`src/rtl/alu_share_sched_if.sv`:
```
// Request/grant and result bundle for the shared 4-bit ALU.
// With ALU_STATS_EN defined the bundle also carries the op and div-zero counters.
interface alu_share_sched_if #(
    parameter int BITS = 4,
    parameter int NREQ = 4,
    parameter int IDW  = 2
);
    logic [NREQ-1:0]      req;
    logic [2*NREQ-1:0]    op;
    logic [BITS*NREQ-1:0] a;
    logic [BITS*NREQ-1:0] b;
    logic [NREQ-1:0]      gnt;
    logic                 busy;
    logic                 res_valid;
    logic [IDW-1:0]       res_id;
    logic [2*BITS-1:0]    res;
    logic                 div_zero;
`ifdef ALU_STATS_EN
    logic [15:0]          op_count;
    logic [7:0]           div_zero_count;

    modport master (
        output req, op, a, b,
        input  gnt, busy, res_valid, res_id, res, div_zero,
        input  op_count, div_zero_count
    );
    modport slave (
        input  req, op, a, b,
        output gnt, busy, res_valid, res_id, res, div_zero,
        output op_count, div_zero_count
    );
`else
    modport master (
        output req, op, a, b,
        input  gnt, busy, res_valid, res_id, res, div_zero
    );
    modport slave (
        input  req, op, a, b,
        output gnt, busy, res_valid, res_id, res, div_zero
    );
`endif
endinterface

```
`src/rtl/alu_share_sched.sv`:
```
// Round-robin time-shared ALU: add/sub, ordered pair, multiply, iterative divide.
// Optional ALU_STATS_EN adds saturating op_count and div_zero_count outputs.
module alu_share_sched #(
    parameter int BITS = 4,
    parameter int NREQ = 4,
    parameter int IDW  = 2
) (
    input logic               clk,
    input logic               rst,
    alu_share_sched_if.slave  bus
);
    localparam int RW = 2 * BITS;
    localparam int CW = (BITS > 1) ? $clog2(BITS) : 1;

    typedef enum logic [1:0] {IDLE, EXEC, DIV, DONE} state_t;

    state_t         state_q, state_d;
    logic [IDW-1:0] ptr_q, ptr_d;
    logic [IDW-1:0] id_q, id_d;
    logic [1:0]     op_q, op_d;
    logic [BITS-1:0] a_q, a_d;
    logic [BITS-1:0] b_q, b_d;
    logic [BITS-1:0] rem_q, rem_d;
    logic [BITS-1:0] quo_q, quo_d;
    logic [CW-1:0]  cnt_q, cnt_d;
    logic [RW-1:0]  res_q, res_d;
    logic [IDW-1:0] rid_q, rid_d;
    logic           dz_q, dz_d;

    logic [IDW-1:0] idx;
    logic [IDW-1:0] win;
    logic           found;
    logic [NREQ-1:0] gnt;
    logic [RW-1:0]  alu_res;
    logic [BITS:0]  trial;
    logic           ge;
    logic [BITS-1:0] rem_nx;

    // First set request at or after ptr, wrapping modulo NREQ
    always_comb begin
        found = 1'b0;
        win   = '0;
        idx   = '0;
        for (int i = 0; i < NREQ; i++) begin
            idx = IDW'((int'(ptr_q) + i) % NREQ);
            if (!found && bus.req[idx]) begin
                found = 1'b1;
                win   = idx;
            end
        end
    end

    always_comb begin
        unique case (op_q)
            2'd0: alu_res = {BITS'(a_q + b_q), BITS'(a_q - b_q)};
            2'd1: alu_res = (a_q > b_q) ? {b_q, a_q} : {a_q, b_q};
            2'd2: alu_res = RW'(a_q) * RW'(b_q);
            default: alu_res = '0;
        endcase
    end

    // Trial is one bit wider than the remainder so the compare never wraps
    always_comb begin
        trial  = {rem_q, quo_q[BITS-1]};
        ge     = (trial >= {1'b0, b_q});
        rem_nx = ge ? BITS'(trial - {1'b0, b_q}) : trial[BITS-1:0];
    end

    always_comb begin
        state_d = state_q;
        ptr_d   = ptr_q;
        id_d    = id_q;
        op_d    = op_q;
        a_d     = a_q;
        b_d     = b_q;
        rem_d   = rem_q;
        quo_d   = quo_q;
        cnt_d   = cnt_q;
        res_d   = res_q;
        rid_d   = rid_q;
        dz_d    = dz_q;
        gnt     = '0;
        unique case (state_q)
            IDLE: begin
                if (found) begin
                    gnt     = NREQ'(1) << win;
                    op_d    = bus.op[2*win +: 2];
                    a_d     = bus.a[BITS*win +: BITS];
                    b_d     = bus.b[BITS*win +: BITS];
                    id_d    = win;
                    ptr_d   = (win == IDW'(NREQ - 1)) ? '0 : win + 1'b1;
                    state_d = EXEC;
                end
            end
            EXEC: begin
                if (op_q == 2'd3) begin
                    rem_d   = '0;
                    quo_d   = a_q;
                    cnt_d   = CW'(BITS - 1);
                    state_d = DIV;
                end else begin
                    res_d   = alu_res;
                    rid_d   = id_q;
                    dz_d    = 1'b0;
                    state_d = DONE;
                end
            end
            DIV: begin
                rem_d = rem_nx;
                quo_d = {quo_q[BITS-2:0], ge};
                cnt_d = cnt_q - 1'b1;
                if (cnt_q == '0) begin
                    res_d   = {quo_q[BITS-2:0], ge, rem_nx};
                    rid_d   = id_q;
                    dz_d    = (b_q == '0);
                    state_d = DONE;
                end
            end
            DONE: begin
                state_d = IDLE;
            end
        endcase
    end

    always_ff @(posedge clk or posedge rst) begin
        if (rst) begin
            state_q <= IDLE;
            ptr_q   <= '0;
            id_q    <= '0;
            op_q    <= '0;
            a_q     <= '0;
            b_q     <= '0;
            rem_q   <= '0;
            quo_q   <= '0;
            cnt_q   <= '0;
            res_q   <= '0;
            rid_q   <= '0;
            dz_q    <= 1'b0;
        end else begin
            state_q <= state_d;
            ptr_q   <= ptr_d;
            id_q    <= id_d;
            op_q    <= op_d;
            a_q     <= a_d;
            b_q     <= b_d;
            rem_q   <= rem_d;
            quo_q   <= quo_d;
            cnt_q   <= cnt_d;
            res_q   <= res_d;
            rid_q   <= rid_d;
            dz_q    <= dz_d;
        end
    end

    // Grant is combinational on req, so hold it off while reset is asserted
    assign bus.gnt       = rst ? '0 : gnt;
    assign bus.busy      = !rst && ((state_q != IDLE) || (gnt != '0));
    assign bus.res_valid = (state_q == DONE);
    assign bus.res_id    = rid_q;
    assign bus.res       = res_q;
    assign bus.div_zero  = dz_q;

`ifdef ALU_STATS_EN
    logic [15:0] opc_q, opc_d;
    logic [7:0]  dzc_q, dzc_d;

    always_comb begin
        opc_d = opc_q;
        dzc_d = dzc_q;
        if (state_q == DONE) begin
            if (opc_q != 16'hFFFF) opc_d = opc_q + 1'b1;
            if (dz_q && dzc_q != 8'hFF) dzc_d = dzc_q + 1'b1;
        end
    end

    always_ff @(posedge clk or posedge rst) begin
        if (rst) begin
            opc_q <= '0;
            dzc_q <= '0;
        end else begin
            opc_q <= opc_d;
            dzc_q <= dzc_d;
        end
    end

    assign bus.op_count       = opc_q;
    assign bus.div_zero_count = dzc_q;
`endif
endmodule

```
`src/flat_wrapper.sv`:
```
// flat-port wrapper written by rule: the top's interface ports become plain ports
module alu_share_sched_flat 
#(
    parameter int BITS = 4,
    parameter int NREQ = 4,
    parameter int IDW  = 2
)
  (clk, rst, bus_req, bus_op, bus_a, bus_b, bus_gnt, bus_busy, bus_res_valid, bus_res_id, bus_res, bus_div_zero);
  alu_share_sched_if #(.BITS(BITS), .NREQ(NREQ), .IDW(IDW)) bus_i ();
  input logic clk;
  input logic rst;
  input wire logic [$bits(bus_i.req)-1:0] bus_req;
  input wire logic [$bits(bus_i.op)-1:0] bus_op;
  input wire logic [$bits(bus_i.a)-1:0] bus_a;
  input wire logic [$bits(bus_i.b)-1:0] bus_b;
  output wire logic [$bits(bus_i.gnt)-1:0] bus_gnt;
  output wire logic [$bits(bus_i.busy)-1:0] bus_busy;
  output wire logic [$bits(bus_i.res_valid)-1:0] bus_res_valid;
  output wire logic [$bits(bus_i.res_id)-1:0] bus_res_id;
  output wire logic [$bits(bus_i.res)-1:0] bus_res;
  output wire logic [$bits(bus_i.div_zero)-1:0] bus_div_zero;
  assign bus_i.req = bus_req;
  assign bus_i.op = bus_op;
  assign bus_i.a = bus_a;
  assign bus_i.b = bus_b;
  assign bus_gnt = bus_i.gnt;
  assign bus_busy = bus_i.busy;
  assign bus_res_valid = bus_i.res_valid;
  assign bus_res_id = bus_i.res_id;
  assign bus_res = bus_i.res;
  assign bus_div_zero = bus_i.div_zero;
  alu_share_sched #(.BITS(BITS), .NREQ(NREQ), .IDW(IDW)) u_core (.clk(clk), .rst(rst), .bus(bus_i));
endmodule
```
`config.mk`:
```
export PLATFORM = asap7
export DESIGN_NAME = alu_share_sched_flat
export DESIGN_NICKNAME = d
export VERILOG_FILES = /design/src/rtl/alu_share_sched_if.sv /design/src/rtl/alu_share_sched.sv /design/src/flat_wrapper.sv
export SDC_FILE = /design/constraint.sdc
export NUM_CORES = 1
export LEC_CHECK = 0
export ABC_AREA = 1
export BUFFER_PORTS_ARGS = -buffer_cell BUFx2_ASAP7_75t_R
export CAP_MARGIN = 20
export CORE_ASPECT_RATIO = 1.25
export CORE_MARGIN = 1
export CORE_UTILIZATION = 53
export CORNER = TC
export DETAILED_ROUTE_END_ITERATION = 7
export GPL_ROUTABILITY_DRIVEN = 0
export PLACE_DENSITY_LB_ADDON = 0.12
export REMOVE_ABC_BUFFERS = 1
export SLEW_MARGIN = 20
export SYNTH_ARGS = -nofsm -noshare
export SYNTH_HDL_FRONTEND = slang
export SYNTH_SLANG_ARGS = --single-unit
```
`constraint.sdc`:
```
# times in ps, capacitances in fF
create_clock -name clk -period 465 [get_ports clk]
set_input_delay 69.75 -clock clk [delete_from_list [all_inputs] [get_ports clk]]
set_output_delay 69.75 -clock clk [all_outputs]
set_load 1 [all_outputs]
```
==> results of run 1 <==
repair_timing:
item,CTS,global route
setup buffers,2,7
resized for setup,6,1
pin swaps,0,2
endpoints found under the setup margin,4,4
layer usage:
| layer | vias to the layer above | wire length [um] |
|---|---|---|
| M7 | - | 0 |
| M6 | 0 | 0 |
| M5 | 0 | 31 |
| M4 | 29 | 99 |
| M3 | 225 | 581 |
| M2 | 2219 | 343 |
| M1 | 1617 | - |
state kept, by name, summed over array words and instances, names as in the netlist:
name,count
u_core.bus.res,8
u_core.a_q,4
u_core.ptr_q,2
u_core.bus.div_zero,1
u_core.id_q,2
u_core.bus.res_id,2
u_core.b_q,4
u_core.rem_q,4
u_core.op_q,2
u_core.state_q,2
u_core.quo_q,4
u_core.cnt_q,2
critical path, stage by stage (launching register included):
cell	delay (ps)
DFFASRHQNx1	63
BUFx6f	28
XOR2x2	43
NAND2x2	12
OAI21x1	16
NOR2x1	17
NAND2x1	19
OAI21x1	13
NOR2x1	21
BUFx6f	23
AND2x2	20
AND3x1	24
BUFx2	19
logic make-up after synthesis:
kind of cell    after synthesis  share of synthesized area
xor+xnor                     12                     0.0367
simple gates                154                      0.265
compound gates              143                      0.300
fa+ha+maj                    12                     0.0425
other cells                   1                   0.000834
buf+inv                      85                     0.0868
flops                        37                      0.268
through the flow:
step | std cells | area [um^2] | utilization
2_1_floorplan | 461 | 52.4 | -
3_3_place_gp | 626 | 61.3 | 0.641
3_5_place_dp | 626 | 61.3 | 0.641
4_1_cts | 635 | 62.3 | 0.652
5_1_grt | 642 | 63.0 | 0.658
6_report | 642 | 63.0 | 0.658
worst paths after layout:
kind / start / endpoint / cells past startpoint
worst max-delay path: u_core.ptr_q[0]$_DFFE_PP0P_ / bus_gnt[0] / 12
worst min-delay path: bus_a[7] / u_core.a_q[3]$_DFFE_PP0P_ / 3
worst max register to register: u_core.b_q[3]$_DFFE_PP0P_ / u_core.bus.res[3]$_DFFE_PP0P_ / 10
worst min register to register: u_core.bus.res[1]$_DFFE_PP0P_ / u_core.bus.res[1]$_DFFE_PP0P_ / 1
max in group asynchronous: rst / u_core.bus.res[2]$_DFFE_PP0P_ / 3
min in group asynchronous: rst / u_core.op_q[0]$_DFFE_PP0P_ / 3
synthesized netlist by cell type, types with 4 or more instances:
master	count	area (um^2)
NOR2x1	69	6.04
INVx1	64	2.80
AOI21x1	43	5.02
NAND2x1	40	3.50
OAI21x1	38	4.43
DFFASRHQNx1	37	14.0
AO21x1	34	2.97
AND3x1	16	1.40
BUFx2	16	1.17
AND2x2	15	1.31
OA21x2	15	1.53
FAx1	9	1.84
XOR2x2	9	1.44
AO32x1	4	0.467
final cells by class:
type	count	area, um^2	area share
multi-input combinational	321	33.8	0.537
tap	80	2.33	0.0371
sequential	37	14.0	0.223
tie	37	1.62	0.0257
inverter	66	2.96	0.0470
timing repair buffer	94	7.44	0.118
clock buffer	6	0.685	0.0109
clock inverter	1	0.0875	0.00139
==> metrics.txt, run 1 <==
# TYPE chip_impl_metric gauge
chip_impl_metric{name="drt-total-wl",unit="um"} 1060
chip_impl_metric{name="place_ws",unit="ps"} 28.1
chip_impl_metric{name="start_util",unit=""} 0.548
chip_impl_info{name="startpoint_types",value="flip-flop"} 1
chip_impl_metric{name="first_global_vias",unit=""} 3854
chip_impl_metric{name="setup-violations-final",unit=""} 0
chip_impl_info{name="cts_root_buf",value="BUFx4"} 1
chip_impl_metric{name="synth.cell_area",unit="um^2"} 52.4
chip_impl_metric{name="fp.dieH",unit="um"} 13.1
chip_impl_metric{name="max-clock-path-buffers",unit=""} 2
chip_impl_metric{name="mean_number_of_vias_per_cell",unit=""} 6.37
chip_impl_metric{name="global_route.overflow_total",unit=""} 0
chip_impl_metric{name="maxCapViolations",unit=""} 0
chip_impl_metric{name="synth-async-reset-ratio",unit=""} 1.00
chip_impl_metric{name="final.setup.worst_slack",unit="ps"} 15.8
chip_impl_metric{name="detail_route.iter0.violations",unit=""} 49
chip_impl_metric{name="routed_wire_length_per_instance",unit="um"} 1.64
chip_impl_metric{name="htree_num_levels",unit=""} 2
chip_impl_metric{name="layout-drive-gt1-share",unit=""} 0.278
chip_impl_metric{name="standard_cell_rows",unit=""} 40
chip_impl_metric{name="final.min_clock_period",unit="ps"} 449
chip_impl_info{name="critPathKind",value="flip-flop to primary output"} 1
chip_impl_metric{name="n_antenna_cell",unit=""} 0
chip_impl_metric{name="groute.layer.m2.usage",unit=""} 0.181
chip_impl_metric{name="max-slew-margin-rel",unit=""} 0.649
chip_impl_metric{name="yosys_warnings",unit=""} 1
chip_impl_metric{name="ctsHoldBuffers",unit=""} 0
chip_impl_metric{name="coreArea",unit="um^2"} 95.6
chip_impl_info{name="top_usage_layer",value="M3"} 1
chip_impl_metric{name="number_of_different_library_cells_in_the_post_synthesis_netlist",unit=""} 34
chip_impl_metric{name="drv_slew",unit=""} 0
chip_impl_metric{name="worst_ep_arrival_time",unit="ps"} 379
chip_impl_metric{name="route.detailed.drc",unit=""} 0
chip_impl_info{name="status",value="completed"} 1
chip_impl_metric{name="detailroute.via_count",unit=""} 4090
chip_impl_info{name="final_cell_mix",value="NOR2x1, INVx1, BUFx2"} 1
chip_impl_metric{name="data_required_critical_path",unit="ps"} 395
chip_impl_metric{name="routing_usage_on_m3",unit=""} 0.210
chip_impl_metric{name="largest_net_degree_at_the_start_of_global_routing",unit=""} 38
chip_impl_metric{name="grt_usage",unit=""} 0.0925
chip_impl_metric{name="dpl.hpwl",unit="um"} 889
chip_impl_metric{name="setup.reg_to_reg.worst_slack",unit="ps"} 32
chip_impl_metric{name="number_of_optimization_iterations_in_the_first_detailed_route_pass",unit=""} 4
chip_impl_metric{name="die_width",unit="um"} 10.9
chip_impl_metric{name="timing.clock.skew",unit="ps"} 3.63
chip_impl_metric{name="timing.fmax",unit="GHz"} 2.23
chip_impl_metric{name="finalSetupTns",unit="ps"} 0
chip_impl_metric{name="pin_count",unit=""} 63
chip_impl_metric{name="yosys_register_bits",unit=""} 37
chip_impl_metric{name="areaGrowthSynthToFinish",unit="%"} 20.1
chip_impl_metric{name="nFillCells",unit=""} 541
chip_impl_metric{name="final_period_util",unit=""} 0.966
chip_impl_metric{name="numPortBuffers",unit=""} 62
chip_impl_metric{name="synth_area_per_cell",unit="um^2"} 0.118
chip_impl_info{name="worst_setup_path_end_kind",value="primary output"} 1
chip_impl_metric{name="clkSinkCount",unit=""} 37
chip_impl_metric{name="max_slew.worst_pin.slew",unit="ps"} 112
chip_impl_info{name="mostFrequentLayoutCell",value="NOR2x1"} 1
chip_impl_metric{name="finalHoldViolations",unit=""} 0
chip_impl_metric{name="clkTransAtPathRegs",unit="ps"} 23
chip_impl_metric{name="cts_buffers",unit=""} 5
chip_impl_info{name="min_path_type",value="primary input to flip-flop"} 1
chip_impl_metric{name="postRouteAntennaNets",unit=""} 0
chip_impl_metric{name="seq_area_frac_synth",unit=""} 0.268
chip_impl_metric{name="synth_cells",unit=""} 444
chip_impl_metric{name="cp_max_fo",unit=""} 12
chip_impl_info{name="clock_tree_from_tritoncts",value="done"} 1
chip_impl_metric{name="gr-usage-m4",unit=""} 0.0277
chip_impl_metric{name="fin_nets",unit=""} 617
chip_impl_metric{name="die_area",unit="um^2"} 143
chip_impl_metric{name="first_pass_grt_wire_length",unit="um"} 1750
chip_impl_info{name="post_synth_top_flop",value="DFFASRHQNx1"} 1
chip_impl_metric{name="later_pin_clock_latency_in_the_skew_report",unit="ps"} 56
chip_impl_metric{name="fin_hold_ws",unit="ps"} 35.8
Power of run 1 is left out: the tool's default activity adds up to more than one toggle a clock period on the data nets, which glitch-free logic cannot reach.
==> run 2: changes to the inputs <==
--- a/config.mk
+++ b/config.mk
@@ -10,10 +10,12 @@
 export CAP_MARGIN = 20
 export CORE_ASPECT_RATIO = 1.25
 export CORE_MARGIN = 1
-export CORE_UTILIZATION = 53
+export CORE_UTILIZATION = 25
 export CORNER = TC
+export CTS_CLUSTER_SIZE = 16
 export DETAILED_ROUTE_END_ITERATION = 7
 export GPL_ROUTABILITY_DRIVEN = 0
+export HOLD_SLACK_MARGIN = 10.0
 export PLACE_DENSITY_LB_ADDON = 0.12
 export REMOVE_ABC_BUFFERS = 1
 export SLEW_MARGIN = 20
==> metrics.txt, run 2 (same netlist as run 1, synthesis figures left out) <==
# TYPE chip_impl_metric gauge
chip_impl_metric{name="htree_num_levels",unit=""} 2
chip_impl_metric{name="detailed_place.area",unit="um^2"} 62.5
chip_impl_metric{name="numPortBuffers",unit=""} 62
chip_impl_metric{name="die_area",unit="um^2"} 272
chip_impl_metric{name="post-route-cell-area",unit="um^2"} 64.0
chip_impl_metric{name="setup.reg_to_reg.worst_slack",unit="ps"} 35
chip_impl_metric{name="clkSinkCount",unit=""} 37
chip_impl_info{name="critPathKind",value="flip-flop to primary output"} 1
chip_impl_metric{name="data_required_critical_path",unit="ps"} 395
chip_impl_metric{name="global_route.overflow_total",unit=""} 0
chip_impl_info{name="status",value="completed"} 1
chip_impl_metric{name="fin_hold_ws",unit="ps"} 17.7
chip_impl_metric{name="first_pass_grt_wire_length",unit="um"} 1940
chip_impl_metric{name="largest_net_degree_at_the_start_of_global_routing",unit=""} 36
chip_impl_metric{name="routed_wire_length_per_instance",unit="um"} 1.78
chip_impl_info{name="min_path_type",value="primary input to async pin"} 1
chip_impl_metric{name="die_width",unit="um"} 15.0
chip_impl_metric{name="areaGrowthSynthToFinish",unit="%"} 22.1
chip_impl_metric{name="final_period_util",unit=""} 0.964
chip_impl_info{name="startpoint_types",value="flip-flop"} 1
chip_impl_metric{name="fin_nets",unit=""} 616
chip_impl_metric{name="drt-total-wl",unit="um"} 1210
chip_impl_metric{name="max-slew-margin-rel",unit=""} 0.655
chip_impl_metric{name="first_global_vias",unit=""} 3943
chip_impl_metric{name="clkTransAtPathRegs",unit="ps"} 23
chip_impl_metric{name="detailroute.via_count",unit=""} 4037
chip_impl_metric{name="pin_count",unit=""} 63
chip_impl_info{name="worst_path_dominant_cell_family",value="simple AND/OR/NAND/NOR gates"} 1
chip_impl_metric{name="maxCapViolations",unit=""} 0
chip_impl_info{name="final_cell_mix",value="NOR2x1, INVx1, BUFx2"} 1
chip_impl_info{name="top_usage_layer",value="M3"} 1
chip_impl_metric{name="coreArea",unit="um^2"} 206
chip_impl_metric{name="dpl.hpwl",unit="um"} 1030
chip_impl_metric{name="route.detailed.drc",unit=""} 0
chip_impl_metric{name="layout-drive-gt1-share",unit=""} 0.278
chip_impl_metric{name="timing.clock.skew",unit="ps"} 3.10
chip_impl_metric{name="max_slew.worst_pin.slew",unit="ps"} 110
chip_impl_metric{name="drv_slew",unit=""} 0
chip_impl_info{name="path_cells",value="BUFx6f, XOR2x2, NAND2x2, OAI21x1, BUFx3, AOI211x1, NOR2x2, AND2x2, AND3x1, BUFx2"} 1
chip_impl_metric{name="postRouteAntennaNets",unit=""} 0
chip_impl_info{name="mostFrequentLayoutCell",value="NOR2x1"} 1
chip_impl_metric{name="groute.layer.m2.usage",unit=""} 0.115
chip_impl_metric{name="cts_buffers",unit=""} 5
chip_impl_metric{name="largest_register_ff_count",unit=""} 8
chip_impl_metric{name="later_pin_clock_latency_in_the_skew_report",unit="ps"} 57
chip_impl_info{name="clock_tree_from_tritoncts",value="done"} 1
chip_impl_metric{name="start_util",unit=""} 0.255
chip_impl_metric{name="finalHoldViolations",unit=""} 0
chip_impl_metric{name="gr-usage-m4",unit=""} 0.0161
chip_impl_metric{name="setup-violations-final",unit=""} 0
chip_impl_metric{name="mean_number_of_vias_per_cell",unit=""} 5.94
chip_impl_metric{name="standard_cell_rows",unit=""} 59
chip_impl_metric{name="n_antenna_cell",unit=""} 0
chip_impl_metric{name="worst_ep_arrival_time",unit="ps"} 378
chip_impl_metric{name="final.min_clock_period",unit="ps"} 448
chip_impl_metric{name="number_of_optimization_iterations_in_the_first_detailed_route_pass",unit=""} 4
chip_impl_metric{name="routing_usage_on_m3",unit=""} 0.122
chip_impl_metric{name="timing.fmax",unit="GHz"} 2.23
chip_impl_metric{name="max-clock-path-buffers",unit=""} 2
chip_impl_metric{name="fp.dieH",unit="um"} 18.2
chip_impl_info{name="worst_setup_path_end_kind",value="primary output"} 1
chip_impl_metric{name="grt_usage",unit=""} 0.0559
chip_impl_metric{name="cp_num_buf_inv",unit=""} 3
chip_impl_info{name="worst_path_max_delay_cell",value="DFFASRHQNx1"} 1
chip_impl_metric{name="detail_route.iter0.violations",unit=""} 49
chip_impl_metric{name="worst_path_largest_cell_delay",unit="ps"} 62
chip_impl_info{name="cts_root_buf",value="BUFx4"} 1
chip_impl_metric{name="cp_max_fo",unit=""} 10
run 2: cell types whose count changed in the layout (fill, tap and decap cells not counted):
cell,delta
BUFx3,-1
BUFx2,+1
INVx4,-1
INVx2,+1
run 2: worst paths after layout:
path                                                      end                           from  depth (start not counted)
worst max-delay path                               bus_gnt[2]    u_core.ptr_q[0]$_DFFE_PP0P_                         10
worst min-delay path              u_core.ptr_q[0]$_DFFE_PP0P_                            rst                          2
worst max register to register  u_core.bus.res[3]$_DFFE_PP0P_      u_core.b_q[3]$_DFFE_PP0P_                         10
worst min register to register  u_core.bus.res[1]$_DFFE_PP0P_  u_core.bus.res[1]$_DFFE_PP0P_                          1
max in group asynchronous       u_core.bus.res[6]$_DFFE_PP0P_                            rst                          3
min in group clk                    u_core.a_q[3]$_DFFE_PP0P_                       bus_a[7]                          3
run 2: what timing repair did:
action | in CTS | in global routing
hold buffers | 0 | 0
setup endpoints to repair | 2 | 4
resized for setup | 2 | 1
setup buffers | 3 | 4
hold endpoints to repair | 0 | 0
pin swaps | 1 | 2
run 2: layout make-up:
cell class	instances	area, um^2
sequential	37	14.0
clock buffer	7	0.758
fill	1074	142
tap	118	3.44
clock inverter	1	0.0729
multi-input combinational	321	33.8
tie	37	1.62
timing repair buffer	93	7.35
inverter	66	2.95
run 2: worst reg2reg max path: stages (launching register included):
cell and delay [ps]:
DFFASRHQNx1 64, NOR2x1 25, XOR2x2 40, XOR2x2 30
FAx1 83, INVx1 25, FAx1 52, OR3x1 34
AO32x1 28, AO21x1 24, OAI21x1 9
run 2: per-stage QoR:
stage | std cells | setup WS [ps] | util | TNS (ps)
2_1_floorplan | 461 | -110 | - | -1269
3_3_place_gp | 665 | 29.8 | 0.304 | 0
3_5_place_dp | 665 | 27.4 | 0.304 | 0
4_1_cts | 676 | 1.92 | 0.309 | 0
5_1_grt | 680 | -0.236 | 0.311 | -0.236
6_report | 680 | 16.8 | 0.311 | 0
run 2: layer usage:
metal	up-vias	wire (um)	share of wire
M2	2205	458	0.38
M7	-	0	0
M1	1617	-	-
M4	37	80	0.066
M5	0	42	0.035
M3	178	628	0.52
M6	0	0	0
Power of run 2 is left out for the same reason.
==> run 3: changes to the inputs <==
--- a/config.mk
+++ b/config.mk
@@ -9,14 +9,14 @@
 export BUFFER_PORTS_ARGS = -buffer_cell BUFx2_ASAP7_75t_R
 export CAP_MARGIN = 20
 export CORE_ASPECT_RATIO = 1.25
-export CORE_MARGIN = 1
+export CORE_MARGIN = 1.5
 export CORE_UTILIZATION = 25
 export CORNER = TC
 export CTS_CLUSTER_SIZE = 16
 export DETAILED_ROUTE_END_ITERATION = 7
 export GPL_ROUTABILITY_DRIVEN = 0
 export HOLD_SLACK_MARGIN = 10.0
-export PLACE_DENSITY_LB_ADDON = 0.12
+export PLACE_DENSITY = 0.45
 export REMOVE_ABC_BUFFERS = 1
 export SLEW_MARGIN = 20
 export SYNTH_ARGS = -nofsm -noshare
==> metrics.txt, run 3 (same netlist as run 1, synthesis figures left out) <==
# TYPE chip_impl_metric gauge
chip_impl_metric{name="dpl.hpwl",unit="um"} 1010
chip_impl_metric{name="number_of_optimization_iterations_in_the_first_detailed_route_pass",unit=""} 4
chip_impl_metric{name="grt_usage",unit=""} 0.0487
chip_impl_info{name="worst_setup_path_end_kind",value="primary output"} 1
chip_impl_metric{name="first_global_vias",unit=""} 3739
chip_impl_metric{name="areaGrowthSynthToFinish",unit="%"} 21.6
chip_impl_info{name="cts_root_buf",value="BUFx4"} 1
chip_impl_metric{name="drt-total-wl",unit="um"} 1170
chip_impl_metric{name="n_antenna_cell",unit=""} 0
chip_impl_metric{name="cp_max_fo",unit=""} 12
chip_impl_metric{name="final-seq-area",unit="um^2"} 14.0
chip_impl_metric{name="fp.dieH",unit="um"} 19.2
chip_impl_metric{name="detailed_place.area",unit="um^2"} 62.4
chip_impl_metric{name="die_area",unit="um^2"} 306
chip_impl_metric{name="ctsHoldBuffers",unit=""} 0
chip_impl_metric{name="max-slew-margin-rel",unit=""} 0.622
chip_impl_info{name="mostFrequentLayoutCell",value="NOR2x1"} 1
chip_impl_metric{name="pin_count",unit=""} 63
chip_impl_metric{name="layout-drive-gt1-share",unit=""} 0.274
chip_impl_metric{name="fin_nets",unit=""} 614
chip_impl_metric{name="standard_cell_rows",unit=""} 59
chip_impl_metric{name="final_period_util",unit=""} 0.969
chip_impl_info{name="dr.max_layer_used",value="M5"} 1
chip_impl_metric{name="routed_wire_length_per_instance",unit="um"} 1.73
chip_impl_info{name="clock_tree_from_tritoncts",value="done"} 1
chip_impl_metric{name="drv_slew",unit=""} 0
chip_impl_metric{name="detailroute.via_count",unit=""} 3907
chip_impl_metric{name="routedLengthm2",unit="um"} 451
chip_impl_info{name="min_path_type",value="primary input to async pin"} 1
chip_impl_metric{name="clkTransAtPathRegs",unit="ps"} 24
chip_impl_metric{name="post-route-cell-area",unit="um^2"} 63.7
chip_impl_info{name="grt_setup_unrepaired",value="true"} 1
chip_impl_metric{name="global_route.overflow_total",unit=""} 0
chip_impl_metric{name="finalHoldViolations",unit=""} 0
chip_impl_metric{name="postRouteAntennaNets",unit=""} 0
chip_impl_metric{name="htree_num_levels",unit=""} 2
chip_impl_metric{name="max-clock-path-buffers",unit=""} 2
chip_impl_info{name="critPathKind",value="flip-flop to primary output"} 1
chip_impl_metric{name="clkSinkCount",unit=""} 37
chip_impl_metric{name="worst_ep_arrival_time",unit="ps"} 381
chip_impl_metric{name="timing.clock.skew",unit="ps"} 3.62
chip_impl_metric{name="maxCapViolations",unit=""} 0
chip_impl_metric{name="max_slew.worst_pin.slew",unit="ps"} 121
chip_impl_metric{name="fin_hold_ws",unit="ps"} 16.4
chip_impl_metric{name="later_pin_clock_latency_in_the_skew_report",unit="ps"} 57
chip_impl_metric{name="route.detailed.drc",unit=""} 0
chip_impl_metric{name="mean_number_of_vias_per_cell",unit=""} 5.77
chip_impl_metric{name="die_width",unit="um"} 16.0
chip_impl_metric{name="start_util",unit=""} 0.255
chip_impl_metric{name="final.min_clock_period",unit="ps"} 450
chip_impl_metric{name="finalCoreUtilization",unit=""} 0.310
chip_impl_metric{name="largest_register_ff_count",unit=""} 8
chip_impl_metric{name="data_required_critical_path",unit="ps"} 395
chip_impl_info{name="status",value="completed"} 1
chip_impl_metric{name="m4_length",unit="um"} 86
chip_impl_metric{name="setup-violations-final",unit=""} 0
chip_impl_metric{name="timing.fmax",unit="GHz"} 2.22
chip_impl_metric{name="numPortBuffers",unit=""} 62
chip_impl_metric{name="m3WireLength",unit="um"} 603
chip_impl_metric{name="cts_buffers",unit=""} 5
chip_impl_metric{name="coreArea",unit="um^2"} 206
chip_impl_metric{name="first_pass_grt_wire_length",unit="um"} 1920
chip_impl_metric{name="detail_route.iter0.violations",unit=""} 56
chip_impl_info{name="startpoint_types",value="flip-flop"} 1
chip_impl_metric{name="nFillCells",unit=""} 1072
chip_impl_metric{name="multiInputGateArea",unit="um^2"} 33.8
chip_impl_metric{name="largest_net_degree_at_the_start_of_global_routing",unit=""} 37
chip_impl_info{name="final_cell_mix",value="NOR2x1, INVx1, BUFx2"} 1
-- run 3: cell count changes in the layout (fill, tap and decap cells not counted) --
cell	previous run	this run
BUFx2	63	62
INVx4	1	2
BUFx3	29	28
BUFx6f	2	1
INVx3	1	0
-- run 3: layer usage --
layer,up-vias,GRT usage
M1,1611,-
M2,2130,0.106
M3,142,0.101
M4,24,0.0170
M5,0,0.0127
M6,0,0
M7,-,0
-- run 3: cell type report --
type | instances | share of cell area
tie cells | 37 | 0.0254
well taps | 118 | 0.0540
clock buffers | 6 | 0.0108
clock inverters | 1 | 0.00137
repair buffers | 91 | 0.112
inverters | 66 | 0.0462
flip-flops and latches | 37 | 0.220
multi-input cells | 321 | 0.531
-- run 3: worst max-delay path, cell delays in order, from the launching register on --
cell and delay [ps]:
DFFASRHQNx1 63, BUFx6f 28, XOR2x2 36, NAND2x2 15
OAI21x1 19, NOR2x1 16, NAND2x1 15, OAI21x1 15
NOR2x1 22, INVx2 20, AND2x2 26, AND3x1 26
BUFx2 20
-- run 3: stage by stage --
step	worst slack [ps]	std cells	TNS [ps]
CTS	3.28	675	0
floorplan	-110	461	-1269
finish	14.5	677	0
global placement	24.3	664	0
global route	-2.64	677	-4.43
detailed placement	19.5	664	0
-- run 3: worst paths after layout --
check | start | endpoint | slack (ps) | depth (start not counted)
min reg2reg | u_core.bus.res[1]$_DFFE_PP0P_ | u_core.bus.res[1]$_DFFE_PP0P_ | 57 | 1
min | rst | u_core.ptr_q[1]$_DFFE_PP0P_ | 16 | 2
max reg2reg | u_core.b_q[3]$_DFFE_PP0P_ | u_core.bus.res[3]$_DFFE_PP0P_ | 25 | 10
max in group asynchronous | rst | u_core.bus.res[6]$_DFFE_PP0P_ | 352 | 3
max | u_core.ptr_q[0]$_DFFE_PP0P_ | bus_gnt[2] | 15 | 12
min in group clk | bus_a[7] | u_core.a_q[3]$_DFFE_PP0P_ | 34 | 3
-- run 3: repair_timing --
action | CTS | global route
pin swaps | 1 | 2
setup buffers | 4 | 2
setup endpoints to repair | 2 | 4
resized for setup | 2 | 1
Power of run 3 is left out for the same reason.
